File: config.mk
export PLATFORM = ihp-sg13g2
export DESIGN_NAME = hash_bcd_display
export DESIGN_NICKNAME = d
export VERILOG_FILES = /design/src/rtl/hash_bcd_display.sv
export SDC_FILE = /design/constraint.sdc
export NUM_CORES = 1
export LEC_CHECK = 0
export BUFFER_PORTS_ARGS = -buffer_cell sg13g2_buf_2
export CAP_MARGIN = 10
export CORE_UTILIZATION = 66
export CTS_CLUSTER_DIAMETER = 60
export CTS_CLUSTER_SIZE = 7
export DETAILED_ROUTE_END_ITERATION = 7
export PLACE_DENSITY_LB_ADDON = 0.1
export SYNTH_ARGS = -nofsm -noshare
export SYNTH_HDL_FRONTEND = slang
export SYNTH_SLANG_ARGS = --single-unit
File: constraint.sdc
create_clock -name sysclk -period 5.4 [get_ports sysclk]
set_input_delay 0.81 -clock sysclk [delete_from_list [all_inputs] [get_ports sysclk]]
set_output_delay 0.81 -clock sysclk [all_outputs]
set_load 0.05 [all_outputs]
File: src/rtl/hash_bcd_display.sv
// hash_bcd_display: debounced push button folds student_id into a running
// hash on each accepted press (optionally auto-repeating while held), and a
// sequential double-dabble engine turns the hash into packed BCD digits.
module hash_bcd_display #(
    parameter int ID_WIDTH        = 16,
    parameter int DIGITS          = 5,
    parameter int DEBOUNCE_CYCLES = 16,
    parameter int REPEAT_CYCLES   = 0
) (
    input  logic                  sysclk,
    input  logic                  reset,
    input  logic                  button_in,
    input  logic [ID_WIDTH-1:0]   student_id,
    output logic [4*DIGITS-1:0]   bcd_out,
    output logic                  bcd_valid,
    output logic                  busy,
    output logic [15:0]           press_count
);

    localparam int BCD_W  = 4 * DIGITS;
    localparam int DB_W   = (DEBOUNCE_CYCLES > 2) ? $clog2(DEBOUNCE_CYCLES) : 1;
    localparam int REP_W  = (REPEAT_CYCLES > 2) ? $clog2(REPEAT_CYCLES) : 1;
    localparam int ITER_W = (ID_WIDTH > 2) ? $clog2(ID_WIDTH) : 1;

    localparam logic [DB_W-1:0]   DB_LAST   = DB_W'(DEBOUNCE_CYCLES - 1);
    localparam logic [REP_W-1:0]  REP_LAST  = REP_W'((REPEAT_CYCLES > 0) ? REPEAT_CYCLES - 1 : 0);
    localparam logic [ITER_W-1:0] ITER_LAST = ITER_W'(ID_WIDTH - 1);

    localparam logic [1:0] ST_IDLE  = 2'd0;
    localparam logic [1:0] ST_LOAD  = 2'd1;
    localparam logic [1:0] ST_SHIFT = 2'd2;
    localparam logic [1:0] ST_DONE  = 2'd3;

    logic                sync1_q, sync1_d;
    logic                sync_q, sync_d;
    logic                db_q, db_d;
    logic                db_prev_q, db_prev_d;
    logic [DB_W-1:0]     db_cnt_q, db_cnt_d;
    logic [REP_W-1:0]    rep_cnt_q, rep_cnt_d;
    logic [ID_WIDTH-1:0] hash_q, hash_d;
    logic [15:0]         press_count_q, press_count_d;
    logic                pending_q, pending_d;
    logic [1:0]          state_q, state_d;
    logic [ID_WIDTH-1:0] shift_q, shift_d;
    logic [BCD_W-1:0]    scratch_q, scratch_d;
    logic [ITER_W-1:0]   iter_q, iter_d;
    logic [BCD_W-1:0]    bcd_q, bcd_d;
    logic                bcd_valid_q, bcd_valid_d;

    logic                press_init;
    logic                rep_fire;
    logic                press;
    logic [BCD_W-1:0]    scratch_adj;

    // Double-dabble correction: every digit of 5 or more gets 3 added so the
    // following left shift carries correctly into the next decimal digit.
    function automatic logic [BCD_W-1:0] add3_all(input logic [BCD_W-1:0] s);
        logic [BCD_W-1:0] r;
        r = s;
        for (int i = 0; i < DIGITS; i++) begin
            if (s[4*i +: 4] >= 4'd5) begin
                r[4*i +: 4] = s[4*i +: 4] + 4'd3;
            end
        end
        return r;
    endfunction

    // Two-flop synchroniser on the raw button, then a stable-run debouncer.
    always_comb begin
        sync1_d   = button_in;
        sync_d    = sync1_q;
        db_prev_d = db_q;
        db_d      = db_q;
        db_cnt_d  = '0;
        if (sync_q != db_q) begin
            if (db_cnt_q == DB_LAST) begin
                db_d     = sync_q;
                db_cnt_d = '0;
            end else begin
                db_cnt_d = db_cnt_q + 1'b1;
            end
        end
    end

    // Press events: one pulse after db rises, plus periodic repeats while held.
    always_comb begin
        press_init = db_q & ~db_prev_q;
        rep_fire   = (REPEAT_CYCLES > 0) && db_q && (rep_cnt_q == REP_LAST);
        press      = press_init | rep_fire;
        if ((REPEAT_CYCLES == 0) || !db_q || press) begin
            rep_cnt_d = '0;
        end else begin
            rep_cnt_d = rep_cnt_q + 1'b1;
        end
    end

    // Fold student_id into the hash (h*3 + id, truncated) and count presses.
    always_comb begin
        hash_d        = hash_q;
        press_count_d = press_count_q;
        if (press) begin
            hash_d        = hash_q + {hash_q[ID_WIDTH-2:0], 1'b0} + student_id;
            press_count_d = press_count_q + 16'd1;
        end
    end

    // Converter FSM: snapshot the hash, run ID_WIDTH add-3/shift steps, publish.
    always_comb begin
        state_d     = state_q;
        pending_d   = pending_q;
        shift_d     = shift_q;
        scratch_d   = scratch_q;
        iter_d      = iter_q;
        bcd_d       = bcd_q;
        bcd_valid_d = bcd_valid_q;
        scratch_adj = add3_all(scratch_q);

        if (press && (state_q != ST_IDLE)) begin
            pending_d = 1'b1;
        end

        case (state_q)
            ST_IDLE: begin
                if (press || pending_q) begin
                    state_d   = ST_LOAD;
                    pending_d = 1'b0;
                end
            end
            ST_LOAD: begin
                shift_d   = hash_q;
                scratch_d = '0;
                iter_d    = '0;
                state_d   = ST_SHIFT;
            end
            ST_SHIFT: begin
                scratch_d = (scratch_adj << 1) | {{(BCD_W-1){1'b0}}, shift_q[ID_WIDTH-1]};
                shift_d   = shift_q << 1;
                iter_d    = iter_q + 1'b1;
                if (iter_q == ITER_LAST) begin
                    state_d = ST_DONE;
                end
            end
            ST_DONE: begin
                bcd_d       = scratch_q;
                bcd_valid_d = 1'b1;
                state_d     = ST_IDLE;
            end
            default: begin
                state_d = ST_IDLE;
            end
        endcase
    end

    // All state registers; synchronous reset returns everything to idle zero.
    always_ff @(posedge sysclk) begin
        if (reset) begin
            sync1_q       <= 1'b0;
            sync_q        <= 1'b0;
            db_q          <= 1'b0;
            db_prev_q     <= 1'b0;
            db_cnt_q      <= '0;
            rep_cnt_q     <= '0;
            hash_q        <= '0;
            press_count_q <= '0;
            pending_q     <= 1'b0;
            state_q       <= ST_IDLE;
            shift_q       <= '0;
            scratch_q     <= '0;
            iter_q        <= '0;
            bcd_q         <= '0;
            bcd_valid_q   <= 1'b0;
        end else begin
            sync1_q       <= sync1_d;
            sync_q        <= sync_d;
            db_q          <= db_d;
            db_prev_q     <= db_prev_d;
            db_cnt_q      <= db_cnt_d;
            rep_cnt_q     <= rep_cnt_d;
            hash_q        <= hash_d;
            press_count_q <= press_count_d;
            pending_q     <= pending_d;
            state_q       <= state_d;
            shift_q       <= shift_d;
            scratch_q     <= scratch_d;
            iter_q        <= iter_d;
            bcd_q         <= bcd_d;
            bcd_valid_q   <= bcd_valid_d;
        end
    end

    assign bcd_out     = bcd_q;
    assign bcd_valid   = bcd_valid_q;
    assign busy        = (state_q != ST_IDLE);
    assign press_count = press_count_q;

endmodule

==> run_summary.xml, run 1 <==
<?xml version="1.0" encoding="UTF-8"?>
<metrics>
  <group name="drt">
    <metric name="drtIter0Drc" unit="">395</metric>
    <metric name="wl" unit="mm">22.4</metric>
    <metric name="route.detailed.wl_per_inst" unit="um">20.4</metric>
    <metric name="remaining_drc_errors" unit="">0</metric>
    <metric name="drtPass1Iterations" unit="">7</metric>
    <metric name="vias_per_cell" unit="">5.89</metric>
    <metric name="detail-route-antenna-nets" unit="">0</metric>
    <metric name="dr_total_vias" unit="">6484</metric>
  </group>
  <group name="pwr">
    <metric name="irDropWorstVdd" unit="mV">3.00</metric>
    <metric name="pwr_density_cell" unit="nW/um2">119</metric>
    <metric name="power.leakage" unit="nW">341</metric>
  </group>
  <group name="logic_synthesis">
    <metric name="synth.yosys.warnings" unit="">1</metric>
    <metric name="synthMostInstantiatedCell" unit="">sg13g2_nor2_1</metric>
    <metric name="syn_avg_cell_area" unit="um2">13.8</metric>
    <metric name="synth_top_cell_area_share" unit="%">38.9</metric>
    <metric name="synthDistinctLibCells" unit="">32</metric>
    <metric name="synthTopCellsByCount" unit="">sg13g2_nor2_1, sg13g2_dfrbpq_1, sg13g2_nand2_1</metric>
    <metric name="mappedNetlistArea" unit="um2">13100</metric>
    <metric name="flops_latches_synth" unit="">104</metric>
    <metric name="dominantRegCellSynth" unit="">sg13g2_dfrbpq_1</metric>
    <metric name="synth_top_cell_by_area" unit="">sg13g2_dfrbpq_1</metric>
    <metric name="netlist_instances" unit="">947</metric>
    <metric name="synth_sequential_area_ratio" unit="%">38.9</metric>
    <metric name="synth_top_cells_by_area" unit="">sg13g2_dfrbpq_1, sg13g2_nor2_1, sg13g2_a21oi_1, sg13g2_xnor2_1, sg13g2_nand2_1</metric>
  </group>
  <group name="die">
    <metric name="floorplan.die_area" unit="um2">30900</metric>
    <metric name="initial_core_util" unit="%">68.5</metric>
    <metric name="num_rows" unit="">36</metric>
    <metric name="die_width" unit="um">176</metric>
    <metric name="nWellTaps" unit="">0</metric>
    <metric name="die_y" unit="um">176</metric>
    <metric name="core_area" unit="um2">19100</metric>
    <metric name="ios" unit="">57</metric>
  </group>
  <group name="critical_path">
    <metric name="worstPathCellList" unit="">buf_2 &gt; xnor2_1 &gt; or4_1 &gt; nand4_1 &gt; nand2_1 &gt; nand4_1 &gt; and4_1 &gt; o21ai_1 &gt; a21oi_1 &gt; a221oi_1 &gt; nand4_1 &gt; nor4_1 &gt; nor4_2</metric>
    <metric name="reg2regPathDepth" unit="">13</metric>
    <metric name="reg2reg_from" unit="">hash_q[2]</metric>
    <metric name="critPathMaxStageDelay" unit="ps">280</metric>
    <metric name="worstPathArrival" unit="ps">3190</metric>
    <metric name="worst-path-max-fanout" unit="">7</metric>
    <metric name="worst_path_max_delay_cell" unit="">sg13g2_nand4_1</metric>
    <metric name="crit-reg2reg-capture" unit="">hash_q[15]</metric>
    <metric name="critical_path.startpoint_type" unit="">primary input</metric>
    <metric name="critical_path.most_common_cell" unit="">sg13g2_nand4_1</metric>
    <metric name="setup.worst_path.class" unit="">primary input to flop</metric>
    <metric name="reg2reg_setup_slack" unit="ps">2580</metric>
    <metric name="worstSetupEndpointType" unit="">flop</metric>
    <metric name="worst-endpoint-required" unit="ps">5570</metric>
  </group>
  <group name="worst_hold_path">
    <metric name="hold-path-cell-count" unit="">1</metric>
    <metric name="hold_end" unit="">sync_q</metric>
    <metric name="min_path_type" unit="">flop to flop</metric>
    <metric name="timing.hold.worst.start" unit="">sync1_q</metric>
  </group>
  <group name="finish">
    <metric name="area_taken_by_multi_input_logic_gates" unit="um2">7070</metric>
    <metric name="layout-drive-gt1-share" unit="%">7.18</metric>
    <metric name="design.final.nets" unit="">1114</metric>
    <metric name="ant_diodes" unit="">0</metric>
    <metric name="num-fill-cells" unit="">866</metric>
    <metric name="area_growth_from_synthesis_to_layout" unit="%">13.4</metric>
    <metric name="layout.cell_area.non_filler" unit="um2">14900</metric>
    <metric name="register_area" unit="um2">5090</metric>
  </group>
  <group name="sta">
    <metric name="drv_fanout" unit="">1</metric>
    <metric name="hold_violations" unit="">0</metric>
    <metric name="max_freq" unit="MHz">331</metric>
    <metric name="timing.final.setup_violations" unit="">0</metric>
    <metric name="final-max-slew-violation-count" unit="">0</metric>
    <metric name="layout_min_cycle_time" unit="ps">3020</metric>
    <metric name="skew" unit="ps">3.92</metric>
    <metric name="worstMarginPinSlew" unit="ps">349</metric>
    <metric name="slew_headroom" unit="%">86.1</metric>
    <metric name="grt_setup_unrepaired" unit="">false</metric>
    <metric name="final.period_utilization" unit="%">55.9</metric>
    <metric name="setup_total_negative_slack" unit="ps">0</metric>
  </group>
  <group name="clock_network">
    <metric name="max-clock-path-buffers" unit="">2</metric>
    <metric name="cts.sink_count" unit="">104</metric>
    <metric name="cts_setup_buffers" unit="">0</metric>
    <metric name="cts-buffers-inserted" unit="">17</metric>
    <metric name="register_clock_pin_slew_on_the_reported_worst_setup_and_hold_paths" unit="ps">30</metric>
    <metric name="clock_tree.root_cell" unit="">sg13g2_buf_8</metric>
    <metric name="ctsResizeCount" unit="">0</metric>
    <metric name="cts_hold_buffers" unit="">0</metric>
    <metric name="cts_tree" unit="">built</metric>
    <metric name="cts_htree_levels" unit="">4</metric>
    <metric name="worst_skew_late_latency" unit="ps">290</metric>
  </group>
  <group name="placement">
    <metric name="globalplace.congestion" unit="">0.483</metric>
    <metric name="postPlaceCellArea" unit="um2">14100</metric>
    <metric name="placement.io_buffers" unit="">56</metric>
    <metric name="place.detailed.hpwl" unit="mm">16.7</metric>
  </group>
  <group name="global_routing">
    <metric name="total_global_routing_track_utilization" unit="%">10.0</metric>
    <metric name="grt_overflow_total" unit="">0</metric>
    <metric name="globalRoute.busiestLayer" unit="">Metal2</metric>
    <metric name="use_metal4" unit="%">0.175</metric>
    <metric name="grt_util_metal2" unit="%">26.1</metric>
    <metric name="maximum_number_of_pins_on_one_net_before_global_route_repair" unit="">17</metric>
    <metric name="grt_first_pass_wirelength" unit="mm">37.4</metric>
    <metric name="antenna_violations_before_repair" unit="">0</metric>
    <metric name="gr-usage-metal3" unit="%">15.0</metric>
    <metric name="first_global_vias" unit="">6390</metric>
  </group>
  <group name="outcome">
    <metric name="violations" unit="">fanout limit</metric>
    <metric name="status" unit="">complete, but fails checks</metric>
  </group>
  <group name="run">
    <metric name="drv.max_cap_violation_count" unit="">0</metric>
  </group>
</metrics>
## worst max-delay path by stage
stage	start	end	slack, ps	depth (start not counted)
after floorplan	student_id[2]	hash_q[15]	2640	16
after global placement	student_id[2]	hash_q[15]	2260	13
after detailed placement	student_id[2]	hash_q[15]	2160	13
after CTS	student_id[2]	hash_q[15]	2440	13
after global routing	student_id[2]	hash_q[15]	2090	13
final	student_id[2]	hash_q[15]	2380	13
## cell usage in the layout (no fill, tap or decap), types with 16 or more instances in the layout
cell type,instances
sg13g2_inv_1,41
sg13g2_nor3_1,20
sg13g2_nand2b_1,16
sg13g2_buf_2,56
sg13g2_buf_16,16
sg13g2_xor2_1,22
sg13g2_xnor2_1,51
sg13g2_dfrbpq_1,104
sg13g2_tiehi,104
sg13g2_nand2_1,91
sg13g2_buf_1,65
sg13g2_nand4_1,19
sg13g2_a21oi_1,87
sg13g2_a22oi_1,48
sg13g2_nor2_1,131
sg13g2_nand3_1,28
sg13g2_o21ai_1,58
sg13g2_mux2_1,21
sg13g2_nor2b_1,41
## per-stage QoR
stage / setup slack, ps / total power, mW / cells / util, % / hold WS, ps
6_report: 2380 / 1.77 / 1101 / 77.7 / 262
4_1_cts: 2440 / 1.78 / 1101 / 77.7 / 264
2_1_floorplan: 2640 / 1.10 / 1050 / - / 246
3_5_place_dp: 2160 / 1.11 / 1076 / 73.5 / 256
5_1_grt: 2090 / 1.82 / 1101 / 77.7 / 275
3_3_place_gp: 2260 / 1.11 / 1076 / 73.5 / 249
## layout make-up
cell class / instances / area share [%]
tie cells: 104 / 5.08
clock inverters: 8 / 0.293
inverters: 33 / 1.21
multi-input cells: 714 / 47.5
flip-flops and latches: 104 / 34.3
clock buffers: 17 / 5.04
repair buffers: 121 / 6.59
## worst max-delay path: cells and delay by family
family,cells,cell delay [ps]
and+or+nand+nor,8,1490
AOI/OAI and AO/OA,3,590
xor gates and xnor gates,1,190
buffers and inverters,1,100
## layer usage
metal	wire, um	vias up
Metal1	-	3486
Metal5	17	-
Metal2	12200	2854
Metal4	687	4
Metal3	9550	140
## sequential cells by signal, indices dropped and copies added, names as in the netlist
signal / cells
scratch_q: 20
state_q: 2
hash_q: 16
shift_q: 16
sync1_q: 1
sync_q: 1
bcd_valid: 1
iter_q: 4
db_cnt_q: 4
press_count: 16
db_prev_d: 1
db_prev_q: 1
pending_q: 1
bcd_out: 20
## where the power goes
group | switching [mW] | internal [mW] | total (mW)
clock | 0.223 | 0.447 | 0.671
sequential | 0.000351 | 1.04 | 1.04
combinational | 0.0392 | 0.0189 | 0.0582
total | 0.263 | 1.51 | 1.77
## logic make-up (layout without fill, tap and decap cells)
logic type             count (synthesis)  in the layout  share of synthesized area, %
flip-flops                           104            104                          38.9
AO/OA/AOI/OAI                        217            217                          16.5
multiplexers                          21             21                          2.91
buffers and inverters                128            179                          7.16
XOR/XNOR                              73             73                          8.09
AND/OR/NAND/NOR                      403            403                          26.4
other                                  1            104                        0.0554
Power figures use the tool's default switching activity.
==> run 2: changes to the inputs <==
Settings changed: CORE_UTILIZATION 66 to 61.
Clock period 5.4 ns to 3.1 ns, I/O delays scaled along.
==> run 2 against run 1 <==
The run still ends with fanout limit unresolved. Global-route usage fell by 0.85 points. Hold slack gained 13 ps. Combinational power increased by 74%. First-iteration DRC count is 34% lower. Die area is 6.5% higher. Register-to-register slack got worse by 2200 ps. Largest cell class unchanged.
==> run_summary.xml, run 2 (same netlist as run 1, synthesis figures left out) <==
<?xml version="1.0" encoding="UTF-8"?>
<metrics>
  <group name="pwr">
    <metric name="power.leakage" unit="nW">453</metric>
    <metric name="power.share.switching" unit="%">15.0</metric>
    <metric name="p_int" unit="mW">2.63</metric>
    <metric name="irDropWorstVdd" unit="mV">5.78</metric>
    <metric name="clock_power_share" unit="%">38.0</metric>
    <metric name="logic_pwr_share" unit="%">3.3</metric>
    <metric name="netSwitchingPower" unit="mW">0.465</metric>
    <metric name="power.sequential.fraction" unit="%">58.7</metric>
    <metric name="pwr_density_cell" unit="nW/um2">208</metric>
  </group>
  <group name="clock_network">
    <metric name="worst_skew_late_latency" unit="ps">300</metric>
    <metric name="register_clock_pin_slew_on_the_reported_worst_setup_and_hold_paths" unit="ps">30</metric>
    <metric name="cts.sink_count" unit="">104</metric>
    <metric name="cts_setup_buffers" unit="">0</metric>
    <metric name="cts_hold_buffers" unit="">0</metric>
    <metric name="max-clock-path-buffers" unit="">2</metric>
    <metric name="cts_tree" unit="">built</metric>
    <metric name="cts_htree_levels" unit="">4</metric>
    <metric name="cts-buffers-inserted" unit="">17</metric>
    <metric name="clock_tree.root_cell" unit="">sg13g2_buf_8</metric>
    <metric name="ctsResizeCount" unit="">0</metric>
  </group>
  <group name="die">
    <metric name="num_rows" unit="">38</metric>
    <metric name="die_y" unit="um">182</metric>
    <metric name="ios" unit="">57</metric>
    <metric name="initial_core_util" unit="%">62.5</metric>
    <metric name="floorplan.die_area" unit="um2">33000</metric>
    <metric name="core_area" unit="um2">21000</metric>
    <metric name="nWellTaps" unit="">0</metric>
    <metric name="die_width" unit="um">182</metric>
  </group>
  <group name="placement">
    <metric name="globalplace.congestion" unit="">0.504</metric>
    <metric name="postPlaceCellArea" unit="um2">14100</metric>
    <metric name="post-place-cells" unit="">1081</metric>
    <metric name="placement.io_buffers" unit="">56</metric>
    <metric name="place.detailed.hpwl" unit="mm">16.6</metric>
    <metric name="place_worst_setup_slack" unit="ps">215</metric>
  </group>
  <group name="sta">
    <metric name="timing.final.setup_violations" unit="">0</metric>
    <metric name="grt_setup_unrepaired" unit="">false</metric>
    <metric name="final-max-slew-violation-count" unit="">0</metric>
    <metric name="final.period_utilization" unit="%">87.4</metric>
    <metric name="drv_fanout" unit="">1</metric>
    <metric name="hold_violations" unit="">0</metric>
    <metric name="skew" unit="ps">6.48</metric>
    <metric name="worstMarginPinSlew" unit="ps">301</metric>
    <metric name="slew_headroom" unit="%">88.0</metric>
    <metric name="setup_total_negative_slack" unit="ps">0</metric>
    <metric name="max_freq" unit="MHz">369</metric>
    <metric name="layout_min_cycle_time" unit="ps">2710</metric>
    <metric name="post-route-worst-setup-slack" unit="ps">390</metric>
  </group>
  <group name="run">
    <metric name="drv.max_cap_violation_count" unit="">0</metric>
  </group>
  <group name="finish">
    <metric name="area_growth_from_synthesis_to_layout" unit="%">13.7</metric>
    <metric name="register_area" unit="um2">5090</metric>
    <metric name="ant_diodes" unit="">0</metric>
    <metric name="non_filler_instance_count_after_layout" unit="">1106</metric>
    <metric name="area_taken_by_multi_input_logic_gates" unit="um2">7070</metric>
    <metric name="layout.cell_area.non_filler" unit="um2">14900</metric>
    <metric name="num-fill-cells" unit="">1012</metric>
    <metric name="most_frequent_cells_in_the_layout" unit="">sg13g2_nor2_1, sg13g2_dfrbpq_1, sg13g2_tiehi, sg13g2_nand2_1, sg13g2_a21oi_1</metric>
    <metric name="leading_cell_type_in_the_layout_fill_and_taps_excluded" unit="">sg13g2_nor2_1</metric>
    <metric name="design.final.nets" unit="">1119</metric>
    <metric name="layout-drive-gt1-share" unit="%">7.14</metric>
  </group>
  <group name="global_routing">
    <metric name="maximum_number_of_pins_on_one_net_before_global_route_repair" unit="">17</metric>
    <metric name="grt_first_pass_wirelength" unit="mm">37.0</metric>
    <metric name="grt_overflow_total" unit="">0</metric>
    <metric name="antenna_violations_before_repair" unit="">0</metric>
    <metric name="total_global_routing_track_utilization" unit="%">9.16</metric>
    <metric name="first_global_vias" unit="">6417</metric>
  </group>
  <group name="drt">
    <metric name="route.detailed.wl_per_inst" unit="um">19.8</metric>
    <metric name="drtPass1Iterations" unit="">5</metric>
    <metric name="detail-route-antenna-nets" unit="">0</metric>
    <metric name="drtIter0Drc" unit="">261</metric>
    <metric name="vias_per_cell" unit="">5.81</metric>
    <metric name="remaining_drc_errors" unit="">0</metric>
    <metric name="wl" unit="mm">21.9</metric>
    <metric name="dr_total_vias" unit="">6428</metric>
  </group>
  <group name="critical_path">
    <metric name="worstPathBufferInverterCount" unit="">1</metric>
    <metric name="critPathMaxStageDelay" unit="ps">280</metric>
    <metric name="worst_path_max_delay_cell" unit="">sg13g2_o21ai_1</metric>
    <metric name="worstSetupEndpointType" unit="">flop</metric>
    <metric name="critical_path.top_delay_family" unit="">simple AND/OR/NAND/NOR gates</metric>
    <metric name="worstPathArrival" unit="ps">2880</metric>
    <metric name="setup.worst_path.class" unit="">flop to flop</metric>
    <metric name="critical_path.startpoint_type" unit="">flop</metric>
    <metric name="worst-endpoint-required" unit="ps">3270</metric>
    <metric name="critical_path.most_common_cell" unit="">sg13g2_nand4_1</metric>
    <metric name="worst-path-max-fanout" unit="">8</metric>
    <metric name="worstPathCellList" unit="">buf_1 &gt; or2_1 &gt; nand2_1 &gt; nand4_1 &gt; nand2_1 &gt; nand4_1 &gt; and4_1 &gt; o21ai_1 &gt; a21oi_1 &gt; a221oi_1 &gt; nand4_1 &gt; nor4_1 &gt; nor4_2</metric>
  </group>
  <group name="outcome">
    <metric name="violations" unit="">fanout limit</metric>
    <metric name="status" unit="">complete, but fails checks</metric>
  </group>
  <group name="worst_hold_path">
    <metric name="min_path_type" unit="">flop to flop</metric>
  </group>
</metrics>
==> run 2: changes by cell type in the layout (fill, tap and decap cells not counted) <==
cell,before,now
sg13g2_buf_1,65,70
==> run 2: through the flow <==
stage               power (mW)  utilization [%]  hold WS (ps)
floorplan                 1.91                -           246
global placement          1.93             67.3           250
detailed placement        1.93             67.3           264
CTS                       3.11             71.1           276
global route              3.17             71.1           285
finish                    3.10             71.1           275
==> run 2: layer usage <==
layer | wire, um | GRT usage (%) | up-vias
Metal1 | - | - | 3507
Metal4 | 516 | 0 | 2
Metal3 | 9330 | 14.0 | 127
Metal2 | 12000 | 23.7 | 2792
Metal5 | 3 | 0 | -
==> run 2: cell type report <==
cell class	count	area share, %
multi-input combinational	714	47.4
sequential	104	34.2
timing repair buffer	126	6.82
tie	104	5.06
clock buffer	17	5.03
inverter	33	1.21
clock inverter	8	0.292
==> run 2: path summary, 6_finish.rpt <==
| check | start | endpoint | depth (start not counted) | slack [ps] |
|---|---|---|---|---|
| setup / recovery | hash_q[2] | hash_q[15] | 13 | 390 |
| hold / removal | sync1_q | sync_q | 1 | 280 |
| setup reg to reg | hash_q[2] | hash_q[15] | 13 | 390 |
| hold reg to reg | sync1_q | sync_q | 1 | 280 |
==> run 2: power groups by stage <==
stage	Sequential, mW	Combinational, mW	Clock [mW]
detailed placement	1.84	0.0980	0
CTS	1.82	0.0985	1.20
global route	1.82	0.116	1.24
finish	1.82	0.101	1.18
global placement	1.83	0.0973	0
floorplan	1.83	0.0768	0
==> run 3: changes to the inputs <==
Settings changed: BUFFER_PORTS_ARGS -buffer_cell sg13g2_buf_2 to -buffer_cell sg13g2_buf_1.
==> run 3 against run 2 <==
The run still ends with fanout limit unresolved. Via count rose by 0.34%. Cell count fell by 0.18%. Total power barely moved. Die area did not move. Critical endpoint unchanged. Global-route usage rose by 0.077 points. Maximum frequency rose by 2.5%. Combinational power barely moved. Clock-buffer cell count did not move. Setup slack improved by 67 ps. First-iteration DRC count rose by 65%.
==> run_summary.xml, run 3 (same netlist as run 1, synthesis figures left out) <==
<?xml version="1.0" encoding="UTF-8"?>
<metrics>
  <group name="outcome">
    <metric name="status" unit="">complete, but fails checks</metric>
    <metric name="violations" unit="">fanout limit</metric>
  </group>
  <group name="clock_network">
    <metric name="ctsResizeCount" unit="">0</metric>
    <metric name="cts.sink_count" unit="">104</metric>
    <metric name="register_clock_pin_slew_on_the_reported_worst_setup_and_hold_paths" unit="ps">30</metric>
    <metric name="cts_htree_levels" unit="">4</metric>
    <metric name="max-clock-path-buffers" unit="">2</metric>
    <metric name="cts_tree" unit="">built</metric>
    <metric name="cts-buffers-inserted" unit="">17</metric>
    <metric name="cts_hold_buffers" unit="">0</metric>
    <metric name="cts_setup_buffers" unit="">0</metric>
    <metric name="worst_skew_late_latency" unit="ps">290</metric>
    <metric name="clock_tree.root_cell" unit="">sg13g2_buf_8</metric>
  </group>
  <group name="critical_path">
    <metric name="worst-path-max-fanout" unit="">7</metric>
    <metric name="critical_path.top_delay_family" unit="">simple AND/OR/NAND/NOR gates</metric>
    <metric name="critPathMaxStageDelay" unit="ps">280</metric>
    <metric name="reg2reg_setup_slack" unit="ps">460</metric>
    <metric name="worst-endpoint-required" unit="ps">3270</metric>
    <metric name="reg2reg_from" unit="">hash_q[2]</metric>
    <metric name="worst_path_max_delay_cell" unit="">sg13g2_o21ai_1</metric>
    <metric name="worstPathBufferInverterCount" unit="">1</metric>
    <metric name="worstPathArrival" unit="ps">2810</metric>
    <metric name="setup.worst_path.class" unit="">flop to flop</metric>
    <metric name="worstPathCellList" unit="">buf_1 &gt; xnor2_1 &gt; or4_1 &gt; nand4_1 &gt; a21o_1 &gt; a21o_1 &gt; and4_1 &gt; o21ai_1 &gt; a21oi_1 &gt; a221oi_1 &gt; nand4_1 &gt; nor4_1 &gt; nor4_2</metric>
    <metric name="reg2regPathDepth" unit="">13</metric>
    <metric name="critical_path.startpoint_type" unit="">flop</metric>
    <metric name="worstSetupEndpointType" unit="">flop</metric>
    <metric name="crit-reg2reg-capture" unit="">hash_q[15]</metric>
  </group>
  <group name="drt">
    <metric name="drtIter0Drc" unit="">430</metric>
    <metric name="dr_total_vias" unit="">6450</metric>
    <metric name="route.detailed.wl_per_inst" unit="um">20.1</metric>
    <metric name="metal3WireLength" unit="mm">9.50</metric>
    <metric name="wl" unit="mm">22.2</metric>
    <metric name="detail-route-antenna-nets" unit="">0</metric>
    <metric name="vias_per_cell" unit="">5.84</metric>
    <metric name="dr_wl_metal4" unit="um">561</metric>
    <metric name="remaining_drc_errors" unit="">0</metric>
    <metric name="drtPass1Iterations" unit="">5</metric>
    <metric name="wl_metal2" unit="mm">12.1</metric>
  </group>
  <group name="pwr">
    <metric name="irDropWorstVdd" unit="mV">4.59</metric>
    <metric name="totalPowerFinal" unit="mW">3.10</metric>
    <metric name="power.leakage" unit="nW">451</metric>
    <metric name="pwr_density_cell" unit="nW/um2">210</metric>
  </group>
  <group name="global_routing">
    <metric name="first_global_vias" unit="">6410</metric>
    <metric name="grt_first_pass_wirelength" unit="mm">37.6</metric>
    <metric name="grt_overflow_total" unit="">0</metric>
    <metric name="total_global_routing_track_utilization" unit="%">9.23</metric>
    <metric name="maximum_number_of_pins_on_one_net_before_global_route_repair" unit="">17</metric>
    <metric name="antenna_violations_before_repair" unit="">0</metric>
  </group>
  <group name="sta">
    <metric name="max_freq" unit="MHz">378</metric>
    <metric name="hold_violations" unit="">0</metric>
    <metric name="skew" unit="ps">4.66</metric>
    <metric name="slew_headroom" unit="%">87.6</metric>
    <metric name="timing.final.setup_violations" unit="">0</metric>
    <metric name="final-max-slew-violation-count" unit="">0</metric>
    <metric name="drv_fanout" unit="">1</metric>
    <metric name="setup_total_negative_slack" unit="ps">0</metric>
    <metric name="grt_setup_unrepaired" unit="">false</metric>
    <metric name="final.period_utilization" unit="%">85.3</metric>
    <metric name="layout_min_cycle_time" unit="ps">2640</metric>
    <metric name="worstMarginPinSlew" unit="ps">310</metric>
  </group>
  <group name="finish">
    <metric name="leading_cell_type_in_the_layout_fill_and_taps_excluded" unit="">sg13g2_nor2_1</metric>
    <metric name="num-fill-cells" unit="">1039</metric>
    <metric name="area_growth_from_synthesis_to_layout" unit="%">12.8</metric>
    <metric name="most_frequent_cells_in_the_layout" unit="">sg13g2_nor2_1, sg13g2_buf_1, sg13g2_dfrbpq_1, sg13g2_tiehi, sg13g2_nand2_1</metric>
    <metric name="ant_diodes" unit="">0</metric>
    <metric name="design.final.nets" unit="">1117</metric>
    <metric name="postLayoutCoreUtil" unit="%">70.6</metric>
    <metric name="layout-drive-gt1-share" unit="%">2.08</metric>
  </group>
  <group name="placement">
    <metric name="globalplace.congestion" unit="">0.501</metric>
    <metric name="place.detailed.hpwl" unit="mm">16.9</metric>
    <metric name="placement.io_buffers" unit="">56</metric>
  </group>
  <group name="worst_hold_path">
    <metric name="timing.hold.worst.start" unit="">sync1_q</metric>
    <metric name="min_path_type" unit="">flop to flop</metric>
    <metric name="hold-path-cell-count" unit="">1</metric>
    <metric name="hold_end" unit="">sync_q</metric>
  </group>
  <group name="die">
    <metric name="floorplan.die_area" unit="um2">33000</metric>
    <metric name="die_width" unit="um">182</metric>
    <metric name="num_rows" unit="">38</metric>
    <metric name="nWellTaps" unit="">0</metric>
    <metric name="die_y" unit="um">182</metric>
    <metric name="initial_core_util" unit="%">62.5</metric>
    <metric name="ios" unit="">57</metric>
    <metric name="core_area" unit="um2">21000</metric>
  </group>
  <group name="run">
    <metric name="drv.max_cap_violation_count" unit="">0</metric>
  </group>
</metrics>
run 3: worst max path at each step:
stage	end	from	slack, ps	depth (start not counted)
after floorplan	hash_q[15]	student_id[2]	690	16
after CTS	hash_q[15]	hash_q[2]	480	13
after global placement	hash_q[15]	student_id[2]	370	13
after global routing	hash_q[15]	hash_q[2]	220	13
after detailed placement	hash_q[15]	student_id[2]	280	13
final	hash_q[15]	hash_q[2]	460	13
run 3: area by class of cell:
class	count	area [um2]	share of cell area [%]
inverter	33	180	1.21
clock inverter	8	43.5	0.294
multi-input combinational	714	7070	47.8
sequential	104	5090	34.5
timing repair buffer	124	900	6.09
clock buffer	17	749	5.07
tie	104	755	5.10
run 3: metrics by stage:
step / worst slack, ps / instance area [um2] / std cells / hold WS [ps]
3_5_place_dp: 282 / 14000 / 1079 / 252
4_1_cts: 481 / 14800 / 1104 / 261
3_3_place_gp: 369 / 14000 / 1079 / 250
2_1_floorplan: 689 / 13900 / 1050 / 246
6_report: 456 / 14800 / 1104 / 260
5_1_grt: 221 / 14800 / 1104 / 274
run 3: power breakdown:
group          total, mW  internal (mW)  switching, mW
Sequential          1.82           1.82       0.000568
Combinational     0.0984         0.0308         0.0675
Clock               1.18          0.780          0.402
run 3: layer usage:
metal   GRT usage, %  vias to the layer above  part of all wire (%)
Metal1             -                     3488                     -
Metal2          24.2                     2836                    55
Metal3          13.9                      126                    43
Metal4             0                        0                   2.5
Metal5             0                        -                     0
